[src/rtl/tdc_pkg.sv]
// -----------------------------------------------------------------------------
// tdc_pkg
// Shared definitions for the muon-lifetime TDC sequencer:
//   - tdc_state_t   : sequencer states (IDLE, RUN, HOLD)
//   - default widths and timing constants
//   - TDC_OVERFLOW(): all-ones result code for a given counter width
// -----------------------------------------------------------------------------
package tdc_pkg;

    localparam int DEF_CNT_WIDTH      = 16;
    localparam int DEF_STAT_WIDTH     = 16;
    localparam int DEF_TIMEOUT_CYCLES = 120;
    localparam int DEF_DEAD_CYCLES    = 16;

    // Widest interval counter TDC_OVERFLOW can describe.
    localparam int MAX_CNT_WIDTH = 32;

    typedef enum logic [1:0] {
        IDLE = 2'd0,
        RUN  = 2'd1,
        HOLD = 2'd2
    } tdc_state_t;

    // All-ones in the low 'width' bits: the result code reported on timeout.
    function automatic logic [MAX_CNT_WIDTH-1:0] TDC_OVERFLOW(input int width);
        logic [MAX_CNT_WIDTH-1:0] v;
        v = '0;
        for (int i = 0; i < MAX_CNT_WIDTH; i++) begin
            if (i < width) begin
                v[i] = 1'b1;
            end
        end
        return v;
    endfunction

endpackage

[src/rtl/tdc_ctrl_if.sv]
// -----------------------------------------------------------------------------
// tdc_ctrl_if
// Bundles the TDC sequencer's control inputs, result outputs and statistics.
//   master : the upstream/system side (drives enable, pulses, clear_stats)
//   slave  : the tdc_ctrl side (drives result, flags, statistics, dbg_state)
//
// Signal semantics: start_pulse and stop_pulse are single-cycle event strobes
// with no back-pressure; result_valid is a one-cycle strobe marking the cycle
// in which result/timeout take a new value, and result/timeout stay stable
// until the next strobe. There is no ready signal: the consumer must sample
// result whenever result_valid is high.
// -----------------------------------------------------------------------------
interface tdc_ctrl_if
    import tdc_pkg::*;
#(
    parameter int CNT_WIDTH  = DEF_CNT_WIDTH,
    parameter int STAT_WIDTH = DEF_STAT_WIDTH
) ();

    logic                  enable;
    logic                  start_pulse;
    logic                  stop_pulse;
    logic                  clear_stats;

    logic [CNT_WIDTH-1:0]  result;
    logic                  result_valid;
    logic                  timeout;
    logic                  busy;
    logic [STAT_WIDTH-1:0] n_starts;
    logic [STAT_WIDTH-1:0] n_stops;
    logic [STAT_WIDTH-1:0] n_timeouts;

    // Current sequencer state, for observation only.
    tdc_state_t            dbg_state;

    modport master (
        output enable, start_pulse, stop_pulse, clear_stats,
        input  result, result_valid, timeout, busy,
        input  n_starts, n_stops, n_timeouts, dbg_state
    );

    modport slave (
        input  enable, start_pulse, stop_pulse, clear_stats,
        output result, result_valid, timeout, busy,
        output n_starts, n_stops, n_timeouts, dbg_state
    );

endinterface

[src/rtl/tdc_ctrl_sat_counter.sv]
// -----------------------------------------------------------------------------
// sat_counter
// Saturating event counter used for the TDC statistics.
//   clk   : clock
//   rst   : synchronous active-high reset
//   inc   : count one event this cycle
//   clr   : synchronous clear; wins over a coincident inc
//   count : current value, sticks at all-ones instead of wrapping
// -----------------------------------------------------------------------------
module sat_counter #(
    parameter int WIDTH = 16
) (
    input  logic             clk,
    input  logic             rst,
    input  logic             inc,
    input  logic             clr,
    output logic [WIDTH-1:0] count
);

    always_ff @(posedge clk) begin
        if (rst || clr) begin
            count <= '0;
        end else if (inc && (count != '1)) begin
            count <= count + WIDTH'(1);
        end
    end

endmodule

[src/rtl/tdc_ctrl.sv]
// -----------------------------------------------------------------------------
// tdc_ctrl
// Sequencer for the muon-lifetime time-to-digital measurement. An accepted
// start_pulse arms the interval counter; a stop_pulse latches the interval,
// or after TIMEOUT_CYCLES an all-ones result with the timeout flag is issued.
// Every result is followed by DEAD_CYCLES of HOLD before re-arming.
//
// Ports:
//   clk  : system clock
//   rst  : synchronous active-high reset
//   bus  : tdc_ctrl_if.slave (enable, start/stop pulses, clear_stats in;
//          result, result_valid, timeout, busy, n_starts, n_stops,
//          n_timeouts, dbg_state out)
//
// Build option:
//   TDC_RETRIGGER_EN : when defined, a start_pulse during RUN restarts the
//                      measurement (count=1, n_starts+1, no result for the
//                      abandoned start). When undefined it is ignored.
// -----------------------------------------------------------------------------
module tdc_ctrl
    import tdc_pkg::*;
#(
    parameter int CNT_WIDTH      = DEF_CNT_WIDTH,
    parameter int TIMEOUT_CYCLES = DEF_TIMEOUT_CYCLES, // < 2**CNT_WIDTH-1
    parameter int DEAD_CYCLES    = DEF_DEAD_CYCLES,    // >= 1
    parameter int STAT_WIDTH     = DEF_STAT_WIDTH
) (
    input  logic       clk,
    input  logic       rst,
    tdc_ctrl_if.slave  bus
);

    localparam logic [CNT_WIDTH-1:0] OVERFLOW    = CNT_WIDTH'(TDC_OVERFLOW(CNT_WIDTH));
    localparam logic [CNT_WIDTH-1:0] TIMEOUT_VAL = CNT_WIDTH'(TIMEOUT_CYCLES);
    localparam int                   DEAD_W      = (DEAD_CYCLES > 1) ? $clog2(DEAD_CYCLES) : 1;
    localparam logic [DEAD_W-1:0]    DEAD_LAST   = DEAD_W'(DEAD_CYCLES - 1);

    tdc_state_t           state;
    logic [CNT_WIDTH-1:0] count;
    logic [DEAD_W-1:0]    dead_cnt;
    logic [CNT_WIDTH-1:0] result_q;
    logic                 result_valid_q;
    logic                 timeout_q;
    logic                 busy_q;

    // Per-cycle decisions, shared by the FSM and the statistics counters so
    // both always agree on what was accepted.
    logic start_acc;   // start accepted in IDLE
    logic restart;     // start accepted in RUN (retrigger build only)
    logic stop_acc;    // valid measurement completes
    logic to_acc;      // measurement times out

    always_comb begin
        start_acc = 1'b0;
        restart   = 1'b0;
        stop_acc  = 1'b0;
        to_acc    = 1'b0;
        // enable low overrides everything: nothing is accepted or counted.
        if (bus.enable) begin
            case (state)
                IDLE: begin
                    start_acc = bus.start_pulse;
                end
                RUN: begin
                    // A stop in the same cycle as count==TIMEOUT_VAL is still
                    // a valid measurement, so stop is checked first.
                    if (bus.stop_pulse) begin
                        stop_acc = 1'b1;
`ifdef TDC_RETRIGGER_EN
                    end else if (bus.start_pulse) begin
                        restart = 1'b1;
`endif
                    end else if (count == TIMEOUT_VAL) begin
                        to_acc = 1'b1;
                    end
                end
                default: begin
                end
            endcase
        end
    end

    always_ff @(posedge clk) begin
        if (rst) begin
            state          <= IDLE;
            count          <= '0;
            dead_cnt       <= '0;
            result_q       <= '0;
            result_valid_q <= 1'b0;
            timeout_q      <= 1'b0;
            busy_q         <= 1'b0;
        end else begin
            result_valid_q <= 1'b0;
            if (!bus.enable) begin
                // Abandon any measurement; result and timeout keep their values.
                state    <= IDLE;
                count    <= '0;
                dead_cnt <= '0;
                busy_q   <= 1'b0;
            end else begin
                case (state)
                    IDLE: begin
                        if (start_acc) begin
                            state  <= RUN;
                            count  <= CNT_WIDTH'(1);
                            busy_q <= 1'b1;
                        end
                    end
                    RUN: begin
                        if (stop_acc) begin
                            result_q       <= count;
                            timeout_q      <= 1'b0;
                            result_valid_q <= 1'b1;
                            state          <= HOLD;
                            dead_cnt       <= '0;
                        end else if (restart) begin
                            count <= CNT_WIDTH'(1);
                        end else if (to_acc) begin
                            result_q       <= OVERFLOW;
                            timeout_q      <= 1'b1;
                            result_valid_q <= 1'b1;
                            state          <= HOLD;
                            dead_cnt       <= '0;
                        end else begin
                            // Never passes TIMEOUT_VAL, so it cannot wrap.
                            count <= count + CNT_WIDTH'(1);
                        end
                    end
                    HOLD: begin
                        // dead_cnt runs 0..DEAD_LAST: exactly DEAD_CYCLES cycles in HOLD.
                        if (dead_cnt == DEAD_LAST) begin
                            state  <= IDLE;
                            count  <= '0;
                            busy_q <= 1'b0;
                        end else begin
                            dead_cnt <= dead_cnt + DEAD_W'(1);
                        end
                    end
                    default: begin
                        state  <= IDLE;
                        count  <= '0;
                        busy_q <= 1'b0;
                    end
                endcase
            end
        end
    end

    sat_counter #(.WIDTH(STAT_WIDTH)) u_starts (
        .clk   (clk),
        .rst   (rst),
        .inc   (start_acc | restart),
        .clr   (bus.clear_stats),
        .count (bus.n_starts)
    );

    sat_counter #(.WIDTH(STAT_WIDTH)) u_stops (
        .clk   (clk),
        .rst   (rst),
        .inc   (stop_acc),
        .clr   (bus.clear_stats),
        .count (bus.n_stops)
    );

    sat_counter #(.WIDTH(STAT_WIDTH)) u_timeouts (
        .clk   (clk),
        .rst   (rst),
        .inc   (to_acc),
        .clr   (bus.clear_stats),
        .count (bus.n_timeouts)
    );

    assign bus.result       = result_q;
    assign bus.result_valid = result_valid_q;
    assign bus.timeout      = timeout_q;
    assign bus.busy         = busy_q;
    assign bus.dbg_state    = state;

endmodule

[src/flat_wrapper.sv]
// flat-port wrapper written by rule: the top's interface ports become plain ports
module tdc_ctrl_flat import tdc_pkg::*;
#(
    parameter int CNT_WIDTH      = DEF_CNT_WIDTH,
    parameter int TIMEOUT_CYCLES = DEF_TIMEOUT_CYCLES,                    
    parameter int DEAD_CYCLES    = DEF_DEAD_CYCLES,           
    parameter int STAT_WIDTH     = DEF_STAT_WIDTH
)
  (clk, rst, bus_enable, bus_start_pulse, bus_stop_pulse, bus_clear_stats, bus_result, bus_result_valid, bus_timeout, bus_busy, bus_n_starts, bus_n_stops, bus_n_timeouts, bus_dbg_state);
  tdc_ctrl_if #(.CNT_WIDTH(CNT_WIDTH), .STAT_WIDTH(STAT_WIDTH)) bus_i ();
  input  logic clk;
  input  logic rst;
  input wire logic [$bits(bus_i.enable)-1:0] bus_enable;
  input wire logic [$bits(bus_i.start_pulse)-1:0] bus_start_pulse;
  input wire logic [$bits(bus_i.stop_pulse)-1:0] bus_stop_pulse;
  input wire logic [$bits(bus_i.clear_stats)-1:0] bus_clear_stats;
  output wire logic [$bits(bus_i.result)-1:0] bus_result;
  output wire logic [$bits(bus_i.result_valid)-1:0] bus_result_valid;
  output wire logic [$bits(bus_i.timeout)-1:0] bus_timeout;
  output wire logic [$bits(bus_i.busy)-1:0] bus_busy;
  output wire logic [$bits(bus_i.n_starts)-1:0] bus_n_starts;
  output wire logic [$bits(bus_i.n_stops)-1:0] bus_n_stops;
  output wire logic [$bits(bus_i.n_timeouts)-1:0] bus_n_timeouts;
  output wire logic [$bits(bus_i.dbg_state)-1:0] bus_dbg_state;
  assign bus_i.enable = bus_enable;
  assign bus_i.start_pulse = bus_start_pulse;
  assign bus_i.stop_pulse = bus_stop_pulse;
  assign bus_i.clear_stats = bus_clear_stats;
  assign bus_result = bus_i.result;
  assign bus_result_valid = bus_i.result_valid;
  assign bus_timeout = bus_i.timeout;
  assign bus_busy = bus_i.busy;
  assign bus_n_starts = bus_i.n_starts;
  assign bus_n_stops = bus_i.n_stops;
  assign bus_n_timeouts = bus_i.n_timeouts;
  assign bus_dbg_state = bus_i.dbg_state;
  tdc_ctrl #(.CNT_WIDTH(CNT_WIDTH), .TIMEOUT_CYCLES(TIMEOUT_CYCLES), .DEAD_CYCLES(DEAD_CYCLES), .STAT_WIDTH(STAT_WIDTH)) u_core (.clk(clk), .rst(rst), .bus(bus_i));
endmodule
[config.mk]
export PLATFORM = asap7
export DESIGN_NAME = tdc_ctrl_flat
export DESIGN_NICKNAME = d
export VERILOG_FILES = /design/src/rtl/tdc_pkg.sv /design/src/rtl/tdc_ctrl_if.sv /design/src/rtl/tdc_ctrl_sat_counter.sv /design/src/rtl/tdc_ctrl.sv /design/src/flat_wrapper.sv
export SDC_FILE = /design/constraint.sdc
export NUM_CORES = 1
export LEC_CHECK = 0
export BUFFER_PORTS_ARGS = -buffer_cell BUFx2_ASAP7_75t_R
export CAP_MARGIN = 20
export CORE_MARGIN = 3
export CORE_UTILIZATION = 35
export CORNER = BC
export DETAILED_ROUTE_END_ITERATION = 8
export GPL_TIMING_DRIVEN = 0
export PLACE_DENSITY_LB_ADDON = 0.12
export SLEW_MARGIN = 10
export SYNTH_ARGS = -nofsm -noshare
export SYNTH_HDL_FRONTEND = slang
export SYNTH_SLANG_ARGS = --single-unit
[constraint.sdc]
# times in ps, capacitances in fF
create_clock -name clk -period 226 [get_ports clk]
set_input_delay 22.6 -clock clk [delete_from_list [all_inputs] [get_ports clk]]
set_output_delay 22.6 -clock clk [all_outputs]
set_load 10 [all_outputs]
After elaboration in Yosys (flattened, before gate mapping) --
Index checks and enable logic that the tools add are counted.
Word-level totals: register bits 89, output and inout port bits 69, word-level logic and storage cells 76
Cells by class: add/sub/neg operators 5, eq/ne operators 13, multiplexer cells 32, bitwise gates (word level) 2, reductions and logical operators 14
Operator list (number):
- 16-bit two-way mux | 6
- 16-bit by 1-bit adder with 16-bit output, second input constant | 4
- 16-bit inequality test, second input constant | 3
- 16-bit one-hot mux with 3 select lines | 1
- 16-bit by 7-bit == test with 1-bit output, second input constant | 1
- 1-bit two-way mux | 15
- 4-bit two-way mux | 3
- 3-bit AND reduction | 4
- 2-bit two-way mux | 4
- 4-bit one-hot mux with 2 select lines | 1
- 2-bit inequality test, second input constant | 3
- 2-bit one-hot mux with 3 select lines | 1
- 4-bit by 1-bit adder with 4-bit output, second input constant | 1
- 4-bit == test, second input constant | 1
- 2-bit by 1-bit inequality test with 1-bit output, second input constant | 2
- 4-bit AND reduction | 1
- 2-bit nonzero test | 2
- 1-bit logical AND | 3
- 3-bit inequality test, second input constant | 1
- 1-bit one-hot mux with 3 select lines | 1
- 3-bit OR reduction | 1
- 2-bit by 1-bit == test with 1-bit output, second input constant | 1
- 2-bit == test, second input constant | 1
- 2-bit logical NOT | 1
- 3 further kinds | 4

Depth between registers and ports, before layout --
Gate-level depths: netlist of the first run.
depth in word-level cells 8, depth in mapped cells 9

Modules after synthesis --
A second synthesis of the first run with hierarchy kept.
Unflattened totals: cells, all modules 554, area total of the unflattened synthesis 69.488 µm²
Modules (own cells, without submodules):
- sat_counter | times used 3, cells an instance 104, area an instance 13.166 µm², seq. area each 4.666 µm²
- tdc_ctrl | times used 1, cells an instance 242, area an instance 29.991 µm², seq. area each 11.956 µm²

Worst setup path after synthesis of the first run --
OpenSTA, ideal clock, no wires.
kind register -> register, start point register u_core.count[3], end point register u_core.u_timeouts.count[9], library setup time 15.2 ps, arrival time 234.0 ps, slack -23.2 ps, stages on the path, launching flop included 9, period minus slack after synthesis 249.2 ps, cell sequence DFFHQNx1 > BUFx6f > OR4x2 > OR5x1 > OR4x2 > BUFx6f > OR4x1 > NAND2x1 > AND3x2
Between the ends: cells in the longest elaborated chain, start to end 6
RTL lines:
- from (decl) | RTL line tdc_ctrl.sv:39 | logic [CNT_WIDTH-1:0] count;
- from (signal assigned) | RTL line tdc_ctrl.sv:126 | count <= count + CNT_WIDTH'(1);
- 16-bit by 7-bit == test with 1-bit output | RTL line tdc_ctrl.sv:73 | end else if (count == TIMEOUT_VAL) begin
- 1-bit two-way mux | RTL line tdc_ctrl.sv:73
- 1-bit two-way mux | RTL line tdc_ctrl.sv:67 | if (bus.stop_pulse) begin
- 1-bit two-way mux | RTL line tdc_ctrl.sv:60 | case (state)
- 1-bit two-way mux | RTL line tdc_ctrl.sv:59 | if (bus.enable) begin
- 1-bit logical AND | RTL line tdc_ctrl_sat_counter.sv:23 | end else if (inc && (count != '1)) begin
- to (signal assigned) | RTL line tdc_ctrl_sat_counter.sv:24 | count <= count + WIDTH'(1);
- to (decl) | RTL line tdc_ctrl_sat_counter.sv:17 | output logic [WIDTH-1:0] count
Every way passes these cells. A chain may end at the register's enable or synchronous reset.

Worst setup path after layout of the first run --
Same ends and word-level chain as after synthesis.

==> impl_metrics.yaml, run 1 <==
global_routing:
  grt-ovfl-total: 0
  grt_pass1_vias: 4214
  grt_usage_pct: 4.524
  grt_max_degree: 16
  grt_pass1_wl_mm: 2.212
yosys:
  yosysUniqueCellTypes: 33
  postSynthAreaPerCell_um2: 0.1281
  seq_area_frac_synth_pct: 41.00
  synthCells: 494
  ys_seq_elements: 89
  syn_nets: 500
  ys_warn_count: 1
  syn_area_um2: 63.29
placed_design:
  port-buffer-count: 74
  place_hpwl_mm: 1.105
  dp.cells: 664
  place_congestion: 0.5247
layout:
  final_cells: 711
  layout_commonest_cell: "BUFx2"
  area_growth_pct: 20.43
  fin_nets: 616
  final_util_pct: 43.92
  diodes: 0
  drive_gt1_share_pct: 37.07
  final.fill_count: 932
  final_cell_mix: "BUFx2 (91), DFFHQNx1 (87), INVx1 (80)"
critical_path:
  timing.critical_path.cells: "OR4x2 -> OR5x1 -> OR4x2 -> BUFx6f -> OR4x1 -> NAND2x1 -> AND3x2"
  worstPathArrival_ps: 270
  r2r_slack_ps: -0.8
  worst-path-buf-inv: 1
  slowest_stage: "DFFHQNx1"
  crit_path_max_fanout: 6
  cp-start-kind: "flop"
  critPathTopFamily: "simple AND/OR/NAND/NOR gates"
  max_stage_delay_ps: 41
  crit_type: "reg2reg"
  crit_path_end_kind: "flop"
  crit_top_cell: "OR4x2"
  worstPathRequired_ps: 270
timing:
  fin_worst_skew_ps: 3.569
  rsz0062_at_grt: "true"
  fin_crit_sh_pct: 100.4
  relSlewSlack_pct: 84.74
  fin_ws_ps: -0.8251
  setup_viol: 1
  maxSlewViolCount: 0
  finalHoldViolCount: 0
  period_needed_ps: 226.8
  tns_ps: -0.8251
  holdWs_ps: 4.144
  tightest_slew_ps: 48.84
  fmax_mhz: 4409
route:
  drc_errors: 0
  wl_mm: 1.449
  ant_nets: 0
  wl_per_cell_um: 2.038
  viasPerCell: 6.526
  dr.pass1.iters: 4
  dr_total_vias: 4640
  drt_iter0_markers: 93
clock_network:
  numCtsBuffers: 9
  htreeDepth: 3
  clkSlewWorstSetupHoldPaths_ps: 21
  cts_buffer_depth: 2
  cts_tree: "built"
  clkSinkCount: 89
  clock_latency_ps: 50
  cts_root_buffer: "BUFx4"
floorplanning:
  chipHeight_um: 19.45
  num_rows: 48
  initial_utilization_pct: 36.47
  fp.dieArea_um2: 378.2
  die_w_um: 19.45
  core_area_um2: 173.6
  ioPinCount: 75
hold_path:
  min_path_type: "in2reg"
pwr:
  p_leak_nw: 50.22
  ir_drop_mv: 4.370
  powerDensity_nw_per_um2: 13540
  power.total_mw: 1.032
run_status:
  violations: "setup timing"
  outcome: "finished, violations left"
job:
  max-cap-violations: 0
-- repair_timing --
action / CTS / global route
endpoints found under the setup margin: 37 / 44
hold endpoints to repair: 1 / 0
hold buffers: 2 / 0
resized for setup: 3 / 10
pin swaps: 9 / 17
setup buffers: 17 / 13
-- worst reg2reg max path, stage by stage, from the launching register on --
cell      delay [ps]
DFFHQNx1          41
OR4x2             35
OR5x1             27
OR4x2             38
BUFx6f            19
OR4x1             29
NAND2x1           12
AND3x2            20
-- worst paths after layout --
check,from,end,cells after the start
max,u_core.count[3],u_core.u_timeouts.count[9],7
min,bus_enable,u_core.bus.result_valid,3
max reg2reg,u_core.count[3],u_core.u_timeouts.count[9],7
min reg2reg,u_core.u_starts.count[15],u_core.u_starts.count[15],1
-- kinds of logic after synthesis --
logic type | synth area share [%]
compound gates | 15.92
simple gates | 30.71
xor+xnor | 3.548
flops | 41.00
buf+inv | 8.823
-- registers in the layout (all words and copies together), names as in the netlist --
register,count
u_core.bus.result,16
u_core.count,16
u_core.u_starts.count,16
u_core.u_stops.count,16
u_core.u_timeouts.count,16
u_core.dead_cnt,4
u_core.bus.dbg_state,2
u_core.bus.busy,1
u_core.bus.result_valid,1
u_core.bus.timeout,1
-- area by class of cell --
class	instances	area, um2	area share [%]
Timing Repair Buffer	106	8.165	10.71
Clock buffer	11	1.268	1.664
Multi-Input combinational cell	298	31.92	41.87
Inverter	82	3.645	4.782
Clock inverter	5	0.4520	0.5930
Buffer	24	1.997	2.621
Sequential cell	89	25.98	34.09
Tap cell	96	2.799	3.673
-- stage by stage --
stage                     area (um2)  worst slack, ps
after floorplan                63.38           -18.80
after global routing           76.22           -7.642
after global placement         71.57           -33.75
after detailed placement       71.57           -33.40
after CTS                      75.01           -10.54
final                          76.22          -0.8251
-- where the power goes --
part / switching [mW] / internal, mW / total (mW)
sequential: 0.00173 / 0.593 / 0.595
combinational: 0.0399 / 0.0210 / 0.0609
clock: 0.225 / 0.151 / 0.376
total: 0.266 / 0.766 / 1.03
-- per-layer routing --
| metal | vias to the layer above | routed length [um] | GRT usage, % | part of all wire [%] |
|---|---|---|---|---|
| M7 | - | 0 | 0 | 0 |
| M6 | 0 | 0 | 0 | 0 |
| M5 | 0 | 48 | 1.341 | 3.3 |
| M4 | 51 | 103 | 1.950 | 7.1 |
| M3 | 177 | 670 | 8.609 | 46 |
| M2 | 2494 | 626 | 10.10 | 43 |
| M1 | 1918 | - | - | - |
-- cell usage after synthesis --
| master | n | area (um2) |
|---|---|---|
| OA21x2 | 8 | 0.8165 |
| INVx1 | 81 | 3.543 |
| NOR3x1 | 4 | 0.6415 |
| AND5x1 | 1 | 0.1166 |
| BUFx6f | 2 | 0.2916 |
| AO31x2 | 2 | 0.4666 |
| AOI211x1 | 18 | 3.149 |
| OA31x2 | 1 | 0.2187 |
| OR4x1 | 19 | 1.939 |
| OA211x2 | 12 | 1.400 |
| BUFx3 | 1 | 0.08748 |
| OR3x2 | 1 | 0.1021 |
| INVx2 | 1 | 0.05832 |
| OR2x2 | 15 | 1.312 |
| DFFHQNx1 | 89 | 25.95 |
| NAND2x1 | 25 | 2.187 |
| AND4x1 | 8 | 0.8165 |
| XNOR2x2 | 13 | 2.085 |
| NAND3x1 | 2 | 0.3208 |
| AND2x2 | 17 | 1.487 |
| AO32x1 | 2 | 0.2333 |
| AO221x1 | 1 | 0.1458 |
| AO21x1 | 7 | 0.6124 |
| XOR2x2 | 1 | 0.1604 |
| NOR2x1 | 15 | 1.312 |
| OR5x1 | 13 | 1.516 |
| OAI21x1 | 18 | 2.100 |
| OR4x2 | 2 | 0.2333 |
| BUFx2 | 22 | 1.604 |
| OR3x1 | 32 | 2.799 |
| AOI21x1 | 8 | 0.9331 |
| AND3x2 | 1 | 0.1021 |
| AND3x1 | 52 | 4.549 |
No activity file was read; power rests on OpenSTA's default activity.
==> run 2, diff against run 1 <==
--- a/config.mk
+++ b/config.mk
@@ -8,7 +8,7 @@
 export BUFFER_PORTS_ARGS = -buffer_cell BUFx2_ASAP7_75t_R
 export CAP_MARGIN = 20
 export CORE_MARGIN = 3
-export CORE_UTILIZATION = 35
+export CORE_UTILIZATION = 45
 export CORNER = BC
 export DETAILED_ROUTE_END_ITERATION = 8
 export GPL_TIMING_DRIVEN = 0
==> run 2 against run 1 <==
Against the previous run: the flow still finishes with violations (setup timing); wire length fell by 4.6%; fmax fell by 1.3%; non-clock buffer count fell by 3; sequential power barely moved; combinational power barely moved; largest power group unchanged.
==> impl_metrics.yaml, run 2 (synthesized netlist as in run 1, its figures left out) <==
run_status:
  outcome: "finished, violations left"
  violations: "setup timing"
clock_network:
  numCtsBuffers: 9
  cts_buffer_depth: 2
  cts_root_buffer: "BUFx4"
  clkSlewWorstSetupHoldPaths_ps: 19
  clock_latency_ps: 49
  htreeDepth: 3
  cts_tree: "built"
  clkSinkCount: 89
placed_design:
  place_congestion: 0.5255
  port-buffer-count: 74
  place_hpwl_mm: 1.060
critical_path:
  r2r_slack_ps: -4
  cp-start-kind: "flop"
  crit_path_end_kind: "flop"
  r2r.worst_path.cells: 7
  worstPathArrival_ps: 270
  worstPathRequired_ps: 266
  crit_type: "reg2reg"
  crit_path_max_fanout: 6
timing:
  fin_crit_sh_pct: 101.7
  relSlewSlack_pct: 85.28
  setup_viol: 1
  rsz0062_at_grt: "true"
  fin_ws_ps: -3.780
  tns_ps: -3.780
  tightest_slew_ps: 47.10
  fin_worst_skew_ps: 3.839
  period_needed_ps: 229.8
  finalHoldViolCount: 0
  maxSlewViolCount: 0
  fmax_mhz: 4352
route:
  wl_mm: 1.382
  ant_nets: 0
  route.m3.wl_um: 670
  wl_m2_um: 554
  drc_errors: 0
  viasPerCell: 6.827
  wl_m4_um: 105
  dr.pass1.iters: 2
  dr_total_vias: 4745
  wl_per_cell_um: 1.988
  drt_iter0_markers: 71
hold_path:
  hold_path_depth: 3
  min_path_type: "in2reg"
floorplanning:
  core_area_um2: 137.3
  die_w_um: 17.86
  chipHeight_um: 17.86
  initial_utilization_pct: 46.10
  num_rows: 43
  ioPinCount: 75
  fp.dieArea_um2: 318.9
global_routing:
  grt_pass1_vias: 4309
  grt_usage_pct: 5.156
  grt_pass1_wl_mm: 2.149
  grt-ovfl-total: 0
  grt_max_degree: 14
pwr:
  powerDensity_nw_per_um2: 12870
  ir_drop_mv: 4.727
  p_leak_nw: 49.23
layout:
  area_growth_pct: 18.75
  final_util_pct: 54.74
  diodes: 0
  final_cell_mix: "BUFx2 (95), DFFHQNx1 (87), INVx1 (80)"
  fin_nets: 613
  layout_commonest_cell: "BUFx2"
  drive_gt1_share_pct: 36.29
job:
  max-cap-violations: 0
[run 2: changes by cell type in the layout (fill, tap and decap cells not counted), sizes merged]
cell  delta
BUF      -2
INV      -4
[run 2: worst max-delay path: stages (launching register included)]
cell,delay [ps]
DFFHQNx1,41
OR4x2,35
OR5x1,27
OR4x2,38
BUFx6f,18
OR4x1,29
NAND2x1,12
AND3x2,21
[run 2: report_power, final]
group          switching, mW  internal (mW)  leakage (nW)
Sequential           0.00169          0.595          14.8
Clock                  0.190          0.120         0.908
Combinational         0.0398         0.0212          33.5
[run 2: metal layers]
layer | track usage (%) | up-vias | share of wire [%]
M7 | 0 | - | 0
M6 | 0 | 0 | 0
M5 | 1.757 | 0 | 3.8
M4 | 1.713 | 58 | 7.6
M3 | 10.24 | 220 | 48
M2 | 11.32 | 2558 | 40
M1 | - | 1909 | -
[run 2: per-stage QoR]
step	hold WS (ps)	area [um2]	setup slack (ps)	power, mW	cells
CTS	3.052	74.05	-11.22	0.9745	683
detailed placement	39.69	71.28	-32.68	0.6795	654
finish	4.289	75.16	-3.780	0.9672	695
floorplan	26.80	63.38	-18.80	0.6671	494
global route	2.535	75.16	-7.649	0.9924	695
global placement	38.98	71.28	-32.25	0.6792	654
[run 2: area by class of cell]
cell class,instances,area [um2]
Multi-Input combinational cell,298,31.90
Tap cell,86,2.508
Clock inverter,1,0.07290
Inverter,82,3.645
Fill cell,775,62.14
Buffer,24,1.968
Sequential cell,89,25.98
Timing Repair Buffer,103,7.902
Clock buffer,12,1.181
[run 2: what timing repair did]
| item | in CTS | in global routing |
|---|---|---|
| hold buffers | 2 | 0 |
| pin swaps | 10 | 16 |
| setup endpoints to repair | 29 | 43 |
| setup buffers | 14 | 13 |
| gates resized for setup | 4 | 5 |
| hold endpoints to repair | 1 | 0 |
[run 2: final timing paths]
kind | from | endpoint
setup reg to reg | u_core.count[3] | u_core.u_timeouts.count[9]
hold reg to reg | u_core.u_starts.count[15] | u_core.u_starts.count[15]
hold / removal | bus_enable | u_core.bus.result_valid
setup / recovery | u_core.count[3] | u_core.u_timeouts.count[9]
==> run 3, diff against run 2 <==
--- a/config.mk
+++ b/config.mk
@@ -5,6 +5,7 @@
 export SDC_FILE = /design/constraint.sdc
 export NUM_CORES = 1
 export LEC_CHECK = 0
+export ABC_AREA = 1
 export BUFFER_PORTS_ARGS = -buffer_cell BUFx2_ASAP7_75t_R
 export CAP_MARGIN = 20
 export CORE_MARGIN = 3
==> run 3 against run 2 <==
Against the previous run: setup slack improved by 11 ps; the run now ends clean; total power rose by 12%; largest power group unchanged; register-to-register slack improved by 11 ps; critical path type unchanged; critical path depth rose by 1; cell area rose by 20%.
==> impl_metrics.yaml, run 3 <==
pwr:
  powerDensity_nw_per_um2: 12000
  ir_drop_mv: 4.007
  p_leak_nw: 55.39
  power.total_mw: 1.081
global_routing:
  grt_max_degree: 14
  grt-ovfl-total: 0
  grt_pass1_vias: 5181
  grt_pass1_wl_mm: 2.607
  grt_usage_pct: 5.511
yosys:
  synth_comb_area_leader: "simple AND/OR/NAND/NOR gates"
  syn_nets: 673
  synth_xor_area_share_pct: 3.262
  synth_top_area_cell: "DFFHQNx1"
  synthAdderAreaFrac_pct: 0
  synth-simple-area-share_pct: 34.93
  seq_area_frac_synth_pct: 32.99
  synthCells: 667
  async_flop_share_pct: 0
  synth_area_leaders: "DFFHQNx1 (33%), NOR2x1 (13%), NAND2x1 (11%), AOI21x1 (7.3%), INVx1 (6.4%)"
  yosysUniqueCellTypes: 28
  postSynthAreaPerCell_um2: 0.1180
  ys_warn_count: 1
  syn_area_um2: 78.67
  synthFlopType: "DFFHQNx1"
  synth_common_cells: "INVx1 (116), NOR2x1 (116), NAND2x1 (100)"
  synth_compound_area_share_pct: 20.16
  netlist.area_leader.share_pct: 32.99
  ys_seq_elements: 89
floorplanning:
  die_w_um: 19.22
  core_area_um2: 170.8
  ioPinCount: 75
  num_rows: 48
  initial_utilization_pct: 46.07
  chipHeight_um: 19.22
  fp.dieArea_um2: 369.5
clock_network:
  clock_latency_ps: 49
  numCtsBuffers: 9
  clkSinkCount: 89
  htreeDepth: 3
  cts_buffer_depth: 2
  clkSlewWorstSetupHoldPaths_ps: 21
  cts_tree: "built"
  cts_root_buffer: "BUFx4"
critical_path:
  timing.critical_path.cells: "NOR2x1 -> NAND2x2 -> NOR2x1 -> NAND3x2 -> NOR2x1 -> AOI21x1 -> NAND2x1 -> AOI21x1"
  slowest_stage: "DFFHQNx2"
  worstPathRequired_ps: 263
  crit_top_cell: "NOR2x1"
  cp.depth: 8
  crit_type: "reg2reg"
  critPathLaunch: "u_core.u_timeouts.count[0]"
  crit_path_max_fanout: 5
  max_stage_delay_ps: 50
  timing.rr.start: "u_core.u_timeouts.count[0]"
  worst-path-buf-inv: 0
  worstPathArrival_ps: 255
  cp-start-kind: "flop"
  crit_path_end_kind: "flop"
  r2r_slack_ps: 7
  r2r-end: "u_core.u_timeouts.count[4]"
  worstSetupEndpoint: "u_core.u_timeouts.count[4]"
  r2r.worst_path.cells: 8
  critPathTopFamily: "simple AND/OR/NAND/NOR gates"
route:
  ant_nets: 0
  wl_per_cell_um: 1.909
  wl_mm: 1.644
  dr.pass1.iters: 4
  drt_iter0_markers: 86
  viasPerCell: 6.259
  drc_errors: 0
  dr_total_vias: 5389
hold_path:
  min_path_type: "in2reg"
  hold_path_depth: 4
timing:
  period_needed_ps: 218.6
  relSlewSlack_pct: 75.78
  finalHoldViolCount: 0
  rsz0062_at_grt: "false"
  setup_viol: 0
  fin_crit_sh_pct: 96.71
  tightest_slew_ps: 77.50
  fin_worst_skew_ps: 3.899
  maxSlewViolCount: 0
  fmax_mhz: 4575
layout:
  final_cells: 861
  diodes: 0
  final_util_pct: 52.77
  final_cell_mix: "INVx1 (115), NOR2x1 (113), NAND2x1 (99)"
  fin_nets: 766
  drive_gt1_share_pct: 27.58
  area_growth_pct: 14.55
  layout_commonest_cell: "INVx1"
run_status:
  outcome: "completed"
placed_design:
  dp.cells: 836
  place_hpwl_mm: 1.338
  port-buffer-count: 73
  place_congestion: 0.5768
job:
  max-cap-violations: 0
## run 3: cell count changes in the layout (fill, tap and decap cells not counted), moves of 15 or more
cell	before	now
NAND2x1	25	99
BUFx3	32	8
OAI21x1	18	40
XOR2x2	1	16
NOR2x1	13	113
AND3x1	51	16
OR4x1	19	1
OR3x1	31	3
OA21x2	8	32
INVx1	80	115
AOI21x1	8	49
## run 3: worst min-delay path, stage by stage
cell     delay, ps
BUFx2           11
NAND2x1          9
OR2x2           18
AOI21x1          7
## run 3: power breakdown
| group | switching (mW) | internal [mW] | leakage [nW] |
|---|---|---|---|
| logic | 0.0630 | 0.0327 | 39.0 |
| clock network | 0.203 | 0.184 | 1.41 |
| registers | 0.00306 | 0.595 | 14.9 |
## run 3: metal layers
metal | GRT usage (%) | vias to the layer above | routed length [um]
M3 | 11.98 | 201 | 846
M7 | 0 | - | 0
M4 | 1.535 | 81 | 91
M2 | 10.98 | 2858 | 625
M5 | 2.060 | 2 | 80
M1 | - | 2247 | -
M6 | 0 | 0 | 0
## run 3: how the worst min path moves through the flow
stage                                   start                   endpoint  slack, ps
floorplan           u_core.u_starts.count[13]  u_core.u_starts.count[13]         38
global placement    u_core.u_starts.count[13]  u_core.u_starts.count[13]         39
detailed placement  u_core.u_starts.count[13]  u_core.u_starts.count[13]         40
CTS                           bus_start_pulse            u_core.bus.busy          4
global route                  bus_start_pulse            u_core.bus.busy          4
finish                        bus_start_pulse            u_core.bus.busy          7
## run 3: area by class of cell
type	instances	area, um2
Inverter	117	5.190
Clock inverter	1	0.07290
Multi-Input combinational cell	444	46.41
Sequential cell	89	26.04
Tap cell	96	2.799
Timing Repair Buffer	82	6.197
Clock buffer	15	1.720
Buffer	17	1.691
Fill cell	935	80.64
## run 3: through the flow
stage / instance area (um2) / TNS, ps / setup WS, ps / hold WS (ps)
floorplan: 78.72 / -197.7 / -11.05 / 38.00
global placement: 86.84 / -641.9 / -25.69 / 39.29
detailed placement: 86.84 / -694.4 / -26.99 / 39.55
CTS: 89.75 / 0 / 2.535 / 4.007
global route: 90.12 / 0 / 0.1826 / 4.115
finish: 90.12 / 0 / 7.425 / 7.063
## run 3: logic make-up after synthesis
logic type | count (synthesis)
AND/OR/NAND/NOR | 291
buffers and inverters | 134
flip-flops | 89
AO/OA/AOI/OAI | 137
XOR/XNOR | 16
## run 3: what timing repair did
action,CTS,global route
hold buffers,2,0
endpoints found under the setup margin,50,28
hold endpoints to repair,3,0
gates resized for setup,8,6
pin swaps,3,1
setup buffers,5,2
